[src/rtl/pic_pkg.sv]
// Shared definitions for the interrupt controller and its acknowledge sequencer.
// Holds the sequencer state encoding and the protocol constants of both CPU modes.
package pic_pkg;

  typedef enum logic [2:0] {
    ST_IDLE,
    ST_LOW,
    ST_HIGH,
    ST_DONE,
    ST_COOL
  } seq_state_t;

  localparam logic [7:0] CALL_OPCODE = 8'hCD;
  localparam logic [1:0] ACKS_8086   = 2'd2;
  localparam logic [1:0] ACKS_8080   = 2'd3;

endpackage

[src/rtl/sync_2ff.sv]
// Two-flop synchronizer for a single asynchronous level.
// It is reusable for the controller's IR inputs.
module sync_2ff (
  input  logic clk,
  input  logic reset_irr_bit,
  input  logic d,
  output logic q
);

  logic meta;

  always_ff @(posedge clk or posedge reset_irr_bit) begin
    if (reset_irr_bit) begin
      meta <= 1'b0;
      q    <= 1'b0;
    end else begin
      meta <= d;
      q    <= meta;
    end
  end

endmodule

[src/rtl/inta_sequencer.sv]
// CPU-side interrupt-acknowledge initiator: issues the INTA_n pulse train for 8086/8080
// modes and captures the vector byte or the CALL address from the controller's data bus.
module inta_sequencer
  import pic_pkg::*;
#(
  parameter int PULSE_CYCLES = 4,
  parameter int GAP_CYCLES   = 2
) (
  input  logic        clk,
  input  logic        reset_irr_bit,
  input  logic        int_in,
  input  logic        enable,
  input  logic        mode_8086,
  input  logic [7:0]  data_in,
  output logic        inta_n,
  output logic [1:0]  ack_count,
  output logic        busy,
  output logic        vector_valid,
  output logic [7:0]  vector,
  output logic [15:0] call_addr,
  output logic        opcode_err
);

  localparam int MAX_CYCLES = (PULSE_CYCLES > GAP_CYCLES) ? PULSE_CYCLES : GAP_CYCLES;
  localparam int CNT_W      = $clog2(MAX_CYCLES + 1);
  localparam logic [CNT_W-1:0] PULSE_LOAD = CNT_W'(PULSE_CYCLES);
  localparam logic [CNT_W-1:0] GAP_LOAD   = CNT_W'(GAP_CYCLES);
  localparam logic [CNT_W-1:0] CNT_LAST   = CNT_W'(1);

  logic             int_s;
  seq_state_t       state, state_next;
  logic [CNT_W-1:0] cnt, cnt_next;
  logic [1:0]       target, target_next;
  logic [1:0]       ack_next;
  logic             mode_q, mode_next;
  logic             pulse_end;
  logic             first_ok;

  sync_2ff u_int_sync (
    .clk           (clk),
    .reset_irr_bit (reset_irr_bit),
    .d             (int_in),
    .q             (int_s)
  );

  always_ff @(posedge clk or posedge reset_irr_bit) begin
    if (reset_irr_bit) begin
      state     <= ST_IDLE;
      cnt       <= '0;
      target    <= ACKS_8086;
      mode_q    <= 1'b1;
      ack_count <= 2'd0;
    end else begin
      state     <= state_next;
      cnt       <= cnt_next;
      target    <= target_next;
      mode_q    <= mode_next;
      ack_count <= ack_next;
    end
  end

  // Every timed state counts down to 1 and leaves on the edge after that.
  always_comb begin
    state_next  = state;
    cnt_next    = cnt;
    target_next = target;
    mode_next   = mode_q;
    ack_next    = ack_count;
    pulse_end   = 1'b0;
    case (state)
      ST_IDLE: begin
        if (int_s && enable) begin
          mode_next   = mode_8086;
          target_next = mode_8086 ? ACKS_8086 : ACKS_8080;
          cnt_next    = PULSE_LOAD;
          state_next  = ST_LOW;
        end
      end
      ST_LOW: begin
        if (cnt == CNT_LAST) begin
          pulse_end = 1'b1;
          ack_next  = ack_count + 2'd1;
          if (ack_next < target) begin
            cnt_next   = GAP_LOAD;
            state_next = ST_HIGH;
          end else begin
            state_next = ST_DONE;
          end
        end else begin
          cnt_next = cnt - CNT_LAST;
        end
      end
      ST_HIGH: begin
        if (cnt == CNT_LAST) begin
          cnt_next   = PULSE_LOAD;
          state_next = ST_LOW;
        end else begin
          cnt_next = cnt - CNT_LAST;
        end
      end
      ST_DONE: begin
        cnt_next   = GAP_LOAD;
        state_next = ST_COOL;
      end
      ST_COOL: begin
        if (cnt == CNT_LAST) begin
          ack_next   = 2'd0;
          state_next = ST_IDLE;
        end else begin
          cnt_next = cnt - CNT_LAST;
        end
      end
      default: state_next = ST_IDLE;
    endcase
  end

  // Strobes are registered from the next state so they change cleanly on the edge.
  always_ff @(posedge clk or posedge reset_irr_bit) begin
    if (reset_irr_bit) begin
      inta_n       <= 1'b1;
      busy         <= 1'b0;
      vector_valid <= 1'b0;
    end else begin
      inta_n       <= (state_next != ST_LOW);
      busy         <= (state_next != ST_IDLE);
      vector_valid <= (state_next == ST_DONE);
    end
  end

  // Bytes land on the edge that ends a pulse; only the active mode's fields change.
  always_ff @(posedge clk or posedge reset_irr_bit) begin
    if (reset_irr_bit) begin
      vector     <= 8'h00;
      call_addr  <= 16'h0000;
      opcode_err <= 1'b0;
      first_ok   <= 1'b1;
    end else if (pulse_end) begin
      if (mode_q) begin
        if (ack_count == 2'd1) vector <= data_in;
      end else begin
        case (ack_count)
          2'd0:    first_ok        <= (data_in == CALL_OPCODE);
          2'd1:    call_addr[7:0]  <= data_in;
          default: call_addr[15:8] <= data_in;
        endcase
        if (state_next == ST_DONE) opcode_err <= !first_ok;
      end
    end
  end

endmodule

[config.mk]
export PLATFORM = asap7
export DESIGN_NAME = inta_sequencer
export DESIGN_NICKNAME = d
export VERILOG_FILES = /design/src/rtl/pic_pkg.sv /design/src/rtl/sync_2ff.sv /design/src/rtl/inta_sequencer.sv
export SDC_FILE = /design/constraint.sdc
export NUM_CORES = 1
export LEC_CHECK = 0
export ABC_AREA = 1
export BUFFER_PORTS_ARGS = -buffer_cell BUFx2_ASAP7_75t_R
export CORE_ASPECT_RATIO = 0.75
export CORE_MARGIN = 2
export CORE_UTILIZATION = 45
export CORNER = TC
export CTS_BUF_LIST = BUFx8_ASAP7_75t_R
export CTS_CLUSTER_DIAMETER = 20
export CTS_CLUSTER_SIZE = 16
export DETAILED_ROUTE_END_ITERATION = 8
export PLACE_DENSITY = 0.69
export SLEW_MARGIN = 20
export SYNTH_ARGS = -nofsm -noshare
export SYNTH_HDL_FRONTEND = slang
export SYNTH_HIERARCHICAL = 1
export SYNTH_MINIMUM_KEEP_SIZE = 0
export SYNTH_SLANG_ARGS = --single-unit
[constraint.sdc]
# times in ps, capacitances in fF
create_clock -name clk -period 560 [get_ports clk]
set_clock_uncertainty 20 [all_clocks]
set_input_delay 84 -clock clk [delete_from_list [all_inputs] [get_ports clk]]
set_output_delay 84 -clock clk [all_outputs]
set_load 1 [all_outputs]
# Word-level counts from Yosys, hierarchy flattened
# Index checks and enable logic that the tools add are counted.
dict set report totals {
  out_inout_bits 30
  register_bits 42
  wordCells 68
}
dict set report op_classes {
  eq_ne 14
  order_cmp 1
  addsub 2
  mux 18
  reduce_logical 16
  bitwise_logic 2
}
# op count
set ops {}
lappend ops {{one-hot mux 3 bit (5 select lines)} 2}
lappend ops {{2-to-1 mux 3 bit} 9}
lappend ops {{AND reduction 3 bit} 6}
lappend ops {{equality test 3 x 2 -> 1 bit (second input constant)} 3}
lappend ops {{equality test 8 bit (second input constant)} 1}
lappend ops {{inequality test 2 bit (second input constant)} 4}
lappend ops {{equality test 3 x 1 -> 1 bit (second input constant)} 2}
lappend ops {{nonzero test 5 bit} 1}
lappend ops {{2-to-1 mux 1 bit} 4}
lappend ops {{2-to-1 mux 2 bit} 2}
lappend ops {{one-hot mux 2 bit (2 select lines)} 1}
lappend ops {{AND reduction 4 bit} 1}
lappend ops {{equality test 3 bit (second input constant)} 1}
lappend ops {{logical NOT 3 bit} 1}
lappend ops {{inequality test 3 x 1 -> 1 bit (second input constant)} 1}
lappend ops {{inequality test 3 bit (second input constant)} 1}
lappend ops {{nonzero test 3 bit} 1}
lappend ops {{subtractor 3 x 1 -> 3 bit (second input constant)} 1}
lappend ops {{adder 2 x 1 -> 2 bit (second input constant)} 1}
lappend ops {{equality test 2 x 1 -> 1 bit (second input constant)} 1}
lappend ops {{logical NOT 2 bit} 1}
lappend ops {{less-than comparator 2 bit} 1}
lappend ops {{NOT 1 bit} 2}
lappend ops {{AND reduction 2 bit} 1}
lappend ops {{4 further kinds} 4}

# Logic depth before layout (Yosys ltp)
# Gate-level depths: netlist of run 1.
dict set report logic_depth {
  depth_word 7
  mapped_depth 8
  ltp_nobuf 8
}

# Modules after synthesis
# Netlist of run 1, hierarchy kept.
# mod area_each_um2 n_inst cells_per_inst seq_area_each_um2
set by_module_without_submodules {}
lappend by_module_without_submodules {inta_sequencer 32.455 1 227 14.784}
lappend by_module_without_submodules {sync_2ff 1.021 1 6 0.758}

# Worst setup path after synthesis of run 1
# No wires, ideal clock.
dict set report synth_path {
  path_kind {reg2reg}
  startpoint {register cnt[0]}
  endpoint {register call_addr[15]}
  setup_time_ps 25.1
  required_time_ps 514.9
  path_slack_ps 268.1
  synth_period_minus_slack_ps 291.9
  t_arrival_ps 246.8
  path_buffers 1
  path_stages_with_launch 8
  cell_sequence {DFFASRHQNx1 -> INVx3 -> NAND3x2 -> NOR2x2 -> NAND2x2 -> BUFx6f -> OAI21x1 -> OAI21x1}
}
dict set report synth_between {
  elab_chain_cells 4
}
# item line
set synth_lines {}
lappend synth_lines {{from (decl)} inta_sequencer.sv:32} ;# logic [CNT_W-1:0] cnt, cnt_next;
lappend synth_lines {{from (signal assigned)} inta_sequencer.sv:55} ;# cnt <= cnt_next;
lappend synth_lines {{equality test 3 x 1 -> 1 bit} inta_sequencer.sv:80} ;# if (cnt == CNT_LAST) begin
lappend synth_lines {{2-to-1 mux 1 bit} inta_sequencer.sv:80}
lappend synth_lines {{2-to-1 mux 1 bit} inta_sequencer.sv:70} ;# case (state)
lappend synth_lines {{AND reduction 3 bit (no source line)} -}
lappend synth_lines {{to (signal assigned)} inta_sequencer.sv:144} ;# default: call_addr[15:8] <= data_in;
lappend synth_lines {{to (decl)} inta_sequencer.sv:20} ;# output logic [15:0] call_addr,
# Every way passes these cells.
# A chain may end at the register's enable or synchronous reset.

# Final worst setup path of run 1
dict set report layout_path {
  startpoint {register ack_count[1]}
  endpoint {register vector[6]}
}
dict set report layout_between {
  elab_chain_cells 2
}
# item line
set layout_lines {}
lappend layout_lines {{from (decl)} inta_sequencer.sv:16} ;# output logic [1:0] ack_count,
lappend layout_lines {{from (signal assigned)} inta_sequencer.sv:58} ;# ack_count <= ack_next;
lappend layout_lines {{equality test 2 x 1 -> 1 bit} inta_sequencer.sv:139} ;# if (ack_count == 2'd1) vector <= data_in;
lappend layout_lines {{AND reduction 3 bit (no source line)} -}
lappend layout_lines {{to (signal assigned)} inta_sequencer.sv:139}
lappend layout_lines {{to (decl)} inta_sequencer.sv:19} ;# output logic [7:0] vector,
# Every way passes these cells.

==> run metrics, run 1 <==
die area 160 um^2; via count 2089; P_leak 0.0268 uW; final hold violation count 0; routed len/inst 1.56 um; Port Buffers 42; Yosys top cell area share 46.4%; Yosys top cell by area DFFASRHQNx1; # DRC 0; Worst Tran Pin Value 152 ps; Via density 5.65; area of the core 72.0 um^2; Resized cells post-CTS 0; worst r2r path cells 6; wire length on M2 248 um; Initial DRT Pass Iterations 3; cts hold-fix bufs 0; max-slew violations 0; M3 wire length 247 um; antenna-violating nets left 0; M4 WL 52 um; Final GP Congestion 0.544; std cell rows 27; WL final 578 um; area delta synth->final 19.6%; Clock Path Buffers 2; global route overflow 0; Synth Cell Area 33.5 um^2; final worst-path cycle share 71.2%; DIE HEIGHT 11.5 um; GRT Overall Usage 4.65%; Initial Util 46.5%; nature of the critical path startpoint flop; nets@finish 328; post-synth cell types 29; I/O pin total 43; area of the multi-input gates 13.9 um^2; Worst Hold Margin 15.2 ps; fill count 390; outcome complete, no violations; setup TNS 0 ps; clk slew on worst S/H paths 16 ps; Worst Path Required 582 ps; Worst-Skew Late Latency 47 ps; Avg Inst Size Synth 0.144 um^2; register area 15.5 um^2; synthesis warning total 33; share of the yosys chip area belonging to registers 46.4%; CP Capture Type flop; CTS tree built; H-tree depth 2; Pwr Density 10600 mW/mm^2; Highest Signal Layer M5; largest cells by area after synthesis DFFASRHQNx1 46%, OAI21x1 18%, NAND2x1 6.8%; Peak VDD IR 2.70 mV; ratio of cells with drive above 1 in the final layout 23.4%; achievable frequency 2510 MHz; Die X 14.0 um; RSZ-0062 raised after global routing no; Clock Sinks 41; FF+latch count, synth 41; Setup Viol. Count Final 0; Setup CP Type reg2reg; diodes inserted 0; max-cap violations 0; post-detail-place hpwl 479 um; cells after synthesis 233; DRT iter0 DRCs 18; CP Data Arrival Time 421 ps; Final Critical Period 399 ps; CTS Buf Count 5; Max FO, Critical Path 16; worst min path class in2async; Post-CTS Setup Bufs 0; largest net degree at the start of global routing 24; Final Util 55.6%; Rel. slew slack 52.5%; root buffer cell BUFx8; global-route wire length before repair 977 um; vias in the first global route 1988
==> final cells by class <==
| cell class | count | share of cell area [%] |
|---|---|---|
| tap | 54 | 3.93 |
| sequential | 41 | 38.8 |
| multi-input combinational | 123 | 34.8 |
| clock buffer | 6 | 2.62 |
| timing repair buffer | 43 | 7.87 |
| clock inverter | 2 | 0.291 |
| inverter | 60 | 7.17 |
| tie | 41 | 4.48 |
==> worst paths after layout <==
check,start,endpoint,slack [ps]
hold / removal,reset_irr_bit,u_int_sync/meta,15
min in group clk,int_in,u_int_sync/meta,17
hold reg to reg,u_int_sync/meta,u_int_sync/q,32
setup reg to reg,ack_count[1],vector[6],161
setup / recovery,ack_count[1],vector[6],161
max in group asynchronous,reset_irr_bit,ack_count[0],364
==> power breakdown <==
| part | total [uW] | internal [uW] | switching [uW] | leakage (uW) |
|---|---|---|---|---|
| sequential | 166 | 130 | 36.2 | 0.00756 |
| clock | 66.2 | 37.4 | 28.8 | 0.00153 |
| combinational | 194 | 75.8 | 118 | 0.0177 |
| total | 426 | 243 | 183 | 0.0268 |
==> registers in the layout, summed over array words and instances (netlist names), 2 cells and up <==
signal,count
ack_count,2
call_addr,16
cnt,3
state,3
vector,8
==> cells by family (layout without fill, tap and decap cells) <==
logic type	count (synthesis)	count (layout)	synth area share (%)
buffers and inverters	67	111	11.7
other	2	41	0.261
DFF	41	41	46.4
and+or+nand+nor	56	56	18.2
xor gates and xnor gates	1	1	0.479
AOI/OAI and AO/OA	66	66	23.0
==> critical path, stage by stage, from the launching register on <==
cell and delay (ps):
DFFASRHQNx1 114, NAND2x1 99, INVx1 42, NAND2x1 27
NOR2x2 43, NAND2x1 28, OAI21x1 14
==> cells in the mapped netlist <==
cell,n
TIEHIx1,2
NOR3x1,1
BUFx4f,1
NOR2x2,3
NAND3x2,2
INVx1,51
OAI21x1,52
AO21x1,4
AND3x1,1
NAND2x2,6
INVx3,4
INVx6,1
AOI211x1,1
INVx2,4
OAI22x1,1
NAND2x1,26
BUFx12f,1
AND2x2,2
DFFASRHQNx1,41
NAND3x1,2
AND4x1,3
XOR2x2,1
BUFx2,1
AOI22x1,1
OR3x1,1
NOR2x1,9
OA21x2,1
BUFx6f,4
AOI21x1,6
==> routing by layer <==
layer | track usage [%] | vias up
M2 | 11.4 | 1115
M4 | 1.87 | 29
M7 | 0 | -
M3 | 7.87 | 113
M5 | 1.75 | 0
M6 | 0 | 0
M1 | - | 832
==> placed cells by master (no fill, tap or decap), types with 3 or more instances in the layout <==
master	netlist	layout
BUFx8	0	6
INVx1	51	52
AOI21x1	6	6
OAI21x1	52	52
AO21x1	4	4
NOR2x1	9	9
INVx3	4	5
BUFx2	1	42
NAND2x2	6	6
NAND2x1	26	26
NOR2x2	3	3
DFFASRHQNx1	41	41
INVx2	4	4
TIEHIx1	2	41
AND4x1	3	3
==> through the flow <==
stage                     total power, uW  setup WS (ps)  instances  area (um^2)
after global placement                363            173        362         38.9
after floorplan                       331            268        272         35.2
final                                 426            161        370         40.0
after detailed placement              365            166        362         38.9
after global routing                  446            146        370         40.0
after CTS                             430            163        370         40.0
Power figures use the tool's default switching activity.
==> run 2, diff against run 1 <==
PLACE_DENSITY = 0.72   (was 0.69)
clock period = 355 ps   (was 560 ps; I/O delays follow)
==> run metrics, run 2 (synthesis gave the netlist of run 1 again) <==
Die X 14.0 um (unchanged); R2R setup slack 39 ps (-122 ps); Final GP Congestion 0.569 (+4.5%); Final Critical Period 316 ps (-82.5 ps); Peak VDD IR 4.44 mV (+65%); setup TNS 0 ps (unchanged); global route overflow 0 (unchanged); P_leak 0.0281 uW (+5.1%); crit-path leading delay family simple AND/OR/NAND/NOR gates; worst slack, placed 39.6 ps (-126 ps); Via density 5.71 (+1.1%); Biggest register call_addr; GRT Overall Usage 4.94% (+0.29 points); M3 wire length 280 um (+13%); slowest CP cell DFFASRHQNx1; max reg flops 16 (unchanged); cts hold-fix bufs 3 (+3); worst min path class in2reg; area of the multi-input gates 13.9 um^2 (unchanged); Pwr Density 16800 mW/mm^2 (+58%); die area 160 um^2 (unchanged); Port Buffers 42 (unchanged); largest net degree at the start of global routing 19 (-21%); Post-CTS Setup Bufs 0 (unchanged); # DRC 0 (unchanged); nature of the critical path startpoint flop; Top Usage Layer GRT M2; outcome complete, no violations; CTS Buf Count 5 (unchanged); reg2reg end vector[1]; area of the core 72.0 um^2 (unchanged); achievable frequency 3160 MHz (+26%); area delta synth->final 22.1%; I/O pin total 43 (unchanged); WHS Endpoint u_int_sync/meta; WL final 623 um (+7.8%); Worst-Skew Late Latency 49 ps (about the same); clk slew on worst S/H paths 16 ps (about the same); fill count 395 (+1.3%); register area 15.5 um^2 (unchanged); CP Data Arrival Time 339 ps (-81 ps); M4 WL 59 um (+13%); global-route wire length before repair 1030 um (+5.2%); std cell rows 27 (unchanged); largest registers call_addr x16, vector x8; Worst Path Required 378 ps (-204 ps); routed len/inst 1.64 um (+5.2%); Initial Util 46.5% (unchanged); GR Util M4 1.97% (+0.098 points); Setup CP Type reg2reg; M2 usage 11.9% (+0.44 points); DRT iter0 DRCs 90 (+72); Initial DRT Pass Iterations 2 (-1); Max FO, Critical Path 16 (unchanged); ratio of cells with drive above 1 in the final layout 25.8% (+2.4 points); Critical Path, Cell by Cell BUFx3, INVx2, NOR3x1, NAND2x2, NOR2x2, NAND2x1, OAI21x1; most common cell after layout, fill and taps aside OAI21x1; antenna-violating nets left 0 (unchanged); reg2reg start state[2]; CP Capture Type flop; final hold violation count 0 (unchanged); CP peak stage delay 87 ps (-26 ps); Resized cells post-CTS 0 (unchanged); final worst-path cycle share 89.1% (+18 points); worst r2r path cells 7 (+1); GR Util M3 8.82% (+0.95 points); Setup Viol. Count Final 0 (unchanged); Rel. slew slack 63.5% (+11 points); via count 2164 (+3.6%); most frequent cells in the layout 52 x OAI21x1, 51 x INVx1, 45 x BUFx2; vias in the first global route 2007 (+0.96%); minimum setup slack in the final design 38.8 ps (-122 ps); Worst Tran Pin Value 117 ps (-35.3 ps); RSZ-0062 raised after global routing no; Clock Sinks 41 (unchanged); hold_sp int_in; WP buf/inv 2 (+1); post-detail-place hpwl 518 um (+8.0%); DIE HEIGHT 11.5 um (unchanged); Pwr Total 688 uW (+62%); Clock Path Buffers 2 (unchanged); max-cap violations 0 (unchanged); root buffer cell BUFx8; H-tree depth 2 (unchanged); wire length on M2 256 um (+3.2%); diodes inserted 0 (unchanged); CTS tree built; max-slew violations 0 (unchanged); WHS Path Cells 2; nets@finish 337 (+2.7%)
==> run 2: worst max path at each step <==
stage	from	endpoint	slack, ps	depth (start not counted)
CTS	state[2]	vector[0]	39	7
floorplan	cnt[0]	call_addr[15]	63	7
global placement	state[2]	vector[6]	46	7
detailed placement	state[0]	call_addr[14]	40	7
finish	state[2]	vector[1]	39	7
global route	state[2]	vector[4]	28	7
==> run 2: power breakdown <==
group,internal [uW],switching [uW]
logic,128,200
clock network,59.9,48.2
registers,205,47.7
==> run 2: cell type report <==
type                            count  share of cell area [%]
Sequential cell                    41                    38.0
Multi-Input combinational cell    123                    34.1
Timing Repair Buffer               52                    9.66
Inverter                           60                    7.03
Tie cell                           41                    4.39
Tap cell                           54                    3.85
Clock buffer                        6                    2.57
Clock inverter                      2                   0.392
==> run 2: metrics by stage <==
| step | util [%] | instance area (um^2) | cells | hold slack [ps] |
|---|---|---|---|---|
| after floorplan | - | 35.2 | 272 | 15.1 |
| after global placement | 54.8 | 39.5 | 368 | 32.1 |
| after detailed placement | 54.8 | 39.5 | 368 | 32.3 |
| after CTS | 56.7 | 40.9 | 379 | 1.97 |
| after global routing | 56.7 | 40.9 | 379 | 1.92 |
| final | 56.7 | 40.9 | 379 | 2.48 |
==> run 2: worst register-to-register path, stage delays in order (launching register included) <==
cell and delay [ps]:
DFFASRHQNx1 87, BUFx3 37, INVx2 16, NOR3x1 26, NAND2x2 32, NOR2x2 45, NAND2x1 34, OAI21x1 15
==> run 2: metal layers <==
| metal | share of wire [%] | vias up |
|---|---|---|
| M1 | - | 851 |
| M2 | 41 | 1167 |
| M3 | 45 | 116 |
| M4 | 9.5 | 30 |
| M5 | 4.3 | 0 |
| M6 | 0 | 0 |
| M7 | 0 | - |
==> run 3, diff against run 2 <==
SYNTH_HIERARCHICAL = default   (was 1)
SYNTH_MINIMUM_KEEP_SIZE = default   (was 0)
==> run metrics, run 3 <==
cells after synthesis 231 (-0.86%); area of the core 72.0 um^2 (unchanged); CTS Buf Count 5 (unchanged); achievable frequency 3250 MHz (+2.7%); fill count 405 (+2.5%); antenna-violating nets left 0 (unchanged); routed len/inst 1.64 um (-0.28%); P_leak 0.0281 uW (about the same); vias in the first global route 2026 (+0.95%); Biggest register call_addr; Port Buffers 42 (unchanged); Peak VDD IR 4.17 mV (-5.9%); outcome complete, no violations; diodes inserted 0 (unchanged); global route overflow 0 (unchanged); share of the yosys chip area belonging to registers 46.2% (-0.20 points); Initial DRT Pass Iterations 2 (unchanged); Max FO, Critical Path 16 (unchanged); Final GP Congestion 0.569 (about the same); Clock Sinks 41 (unchanged); Rel. slew slack 67.2% (+3.7 points); final hold violation count 0 (unchanged); largest cells by area after synthesis DFFASRHQNx1 46%, OAI21x1 19%, NAND2x1 7.0%; Avg Inst Size Synth 0.146 um^2 (+1.3%); Yosys top cell area share 46.2% (-0.20 points); largest registers call_addr x16, vector x8; post-synth cell types 28 (-3.4%); DIE HEIGHT 11.5 um (+0.14%); Die X 14.0 um (+0.15%); fraction of registers with async set/reset 100% (unchanged); area delta synth->final 21.8%; nature of the critical path startpoint flop; Via density 5.82 (+1.9%); I/O pin total 43 (unchanged); post-detail-place hpwl 522 um (+0.89%); via count 2193 (+1.3%); dpl cells 368 (unchanged); Yosys top cell by area DFFASRHQNx1; nets@finish 335 (-0.59%); worst slack, placed 43.3 ps (+3.68 ps); CTS tree built; die area 161 um^2 (+0.29%); most common cell after layout, fill and taps aside OAI21x1; # DRC 0 (unchanged); std cell rows 27 (unchanged); worst min path class in2reg; largest net degree at the start of global routing 17 (-2); Critical Path, Cell by Cell INVx1, NOR3x2, NAND2x2, NOR2x2, NAND2x1, OAI21x1; cell with the most instances after synthesis OAI21x1; Worst-Skew Late Latency 48 ps (about the same); CP Capture Type flop; Initial Util 46.7% (+0.20 points); Worst Tran Pin Value 105 ps (-11.8 ps); H-tree depth 2 (unchanged); area of the multi-input gates 14.3 um^2 (+2.3%); max-slew violations 0 (unchanged); Post-Layout Cell Count 377 (-0.53%); Post-CTS Setup Bufs 0 (unchanged); max-cap violations 0 (unchanged); minimum setup slack in the final design 47.1 ps (+8.31 ps); ratio of cells with drive above 1 in the final layout 25.1% (-0.77 points); clk slew on worst S/H paths 16 ps (about the same); WP buf/inv 1 (-1); Setup CP Type reg2reg; final worst-path cycle share 86.7% (-2.3 points); global-route wire length before repair 1020 um (-0.49%); GRT Overall Usage 4.87% (-0.069 points); synth cell count leaders 55 x OAI21x1, 52 x INVx1, 41 x DFFASRHQNx1; root buffer cell BUFx8; synthesis warning total 1 (-97%); Worst Path Required 377 ps (about the same); Clock Path Buffers 2 (unchanged); Setup Viol. Count Final 0 (unchanged); DRT iter0 DRCs 42 (-53%); CP peak stage delay 89 ps (+2 ps); most frequent cells in the layout 55 x OAI21x1, 53 x INVx1, 43 x BUFx2; FF+latch count, synth 41 (unchanged); crit-path leading delay family simple AND/OR/NAND/NOR gates; register area 15.5 um^2 (unchanged); Synth Cell Area 33.6 um^2 (+0.43%); slowest CP cell DFFASRHQNx1; Resized cells post-CTS 0 (unchanged); Main synth FF type DFFASRHQNx1; Final Critical Period 308 ps (-8.31 ps); CP Data Arrival Time 330 ps (-9 ps); WL final 618 um (-0.80%); RSZ-0062 raised after global routing no; max reg flops 16 (unchanged); setup TNS 0 ps (unchanged); Pwr Density 16900 mW/mm^2 (+0.32%)
-- run 3: cell families after synthesis --
group	share of synthesized area (%)
compound gates	23.3
other cells	0.130
buf+inv	11.2
xor+xnor	0.477
flops	46.2
simple gates	18.6
-- run 3: power breakdown --
group,internal (uW),switching (uW)
Combinational,131,206
Sequential,205,44.6
Clock,59.0,45.7
-- run 3: through the flow --
step                      utilization, %  hold slack (ps)  power (uW)  instance area (um^2)
after detailed placement            55.1             29.1         595                  39.7
after global routing                56.8             1.38         725                  40.9
after floorplan                        -             22.9         529                  35.4
after global placement              55.1             28.7         592                  39.7
after CTS                           56.8             2.56         699                  40.9
final                               56.8             3.26         692                  40.9
-- run 3: repair_timing --
item,4_1_cts,5_1_grt
hold endpoints to repair,1,0
hold buffers,1,0
endpoints found under the setup margin,0,0
-- run 3: path summary, 6_finish.rpt --
check / depth (start not counted) / endpoint / slack (ps) / startpoint
worst max-delay path: 6 / vector[1] / 47 / state[1]
worst min-delay path: 2 / u_int_sync.meta / 3 / int_in
worst max register to register: 6 / vector[1] / 47 / state[1]
worst min register to register: 1 / u_int_sync.q / 28 / u_int_sync.meta
max in group asynchronous: 3 / call_addr[15] / 229 / reset_irr_bit
min in group asynchronous: 2 / cnt[2] / 6 / reset_irr_bit
-- run 3: cell type report --
class	count	area share, %
sequential	41	38.0
multi-input combinational	124	34.8
timing repair buffer	51	9.51
inverter	58	6.62
tie	41	4.38
tap	54	3.85
clock buffer	6	2.56
clock inverter	2	0.285
-- run 3: per-layer routing --
| metal | GRT usage (%) | vias up | part of all wire (%) | wire length [um] |
|---|---|---|---|---|
| M4 | 2.04 | 32 | 8.9 | 55 |
| M7 | 0 | - | 0 | 0 |
| M3 | 8.31 | 106 | 43 | 267 |
| M5 | 1.42 | 0 | 4.0 | 25 |
| M1 | - | 845 | - | - |
| M6 | 0 | 0 | 0 | 0 |
| M2 | 12.2 | 1210 | 44 | 270 |
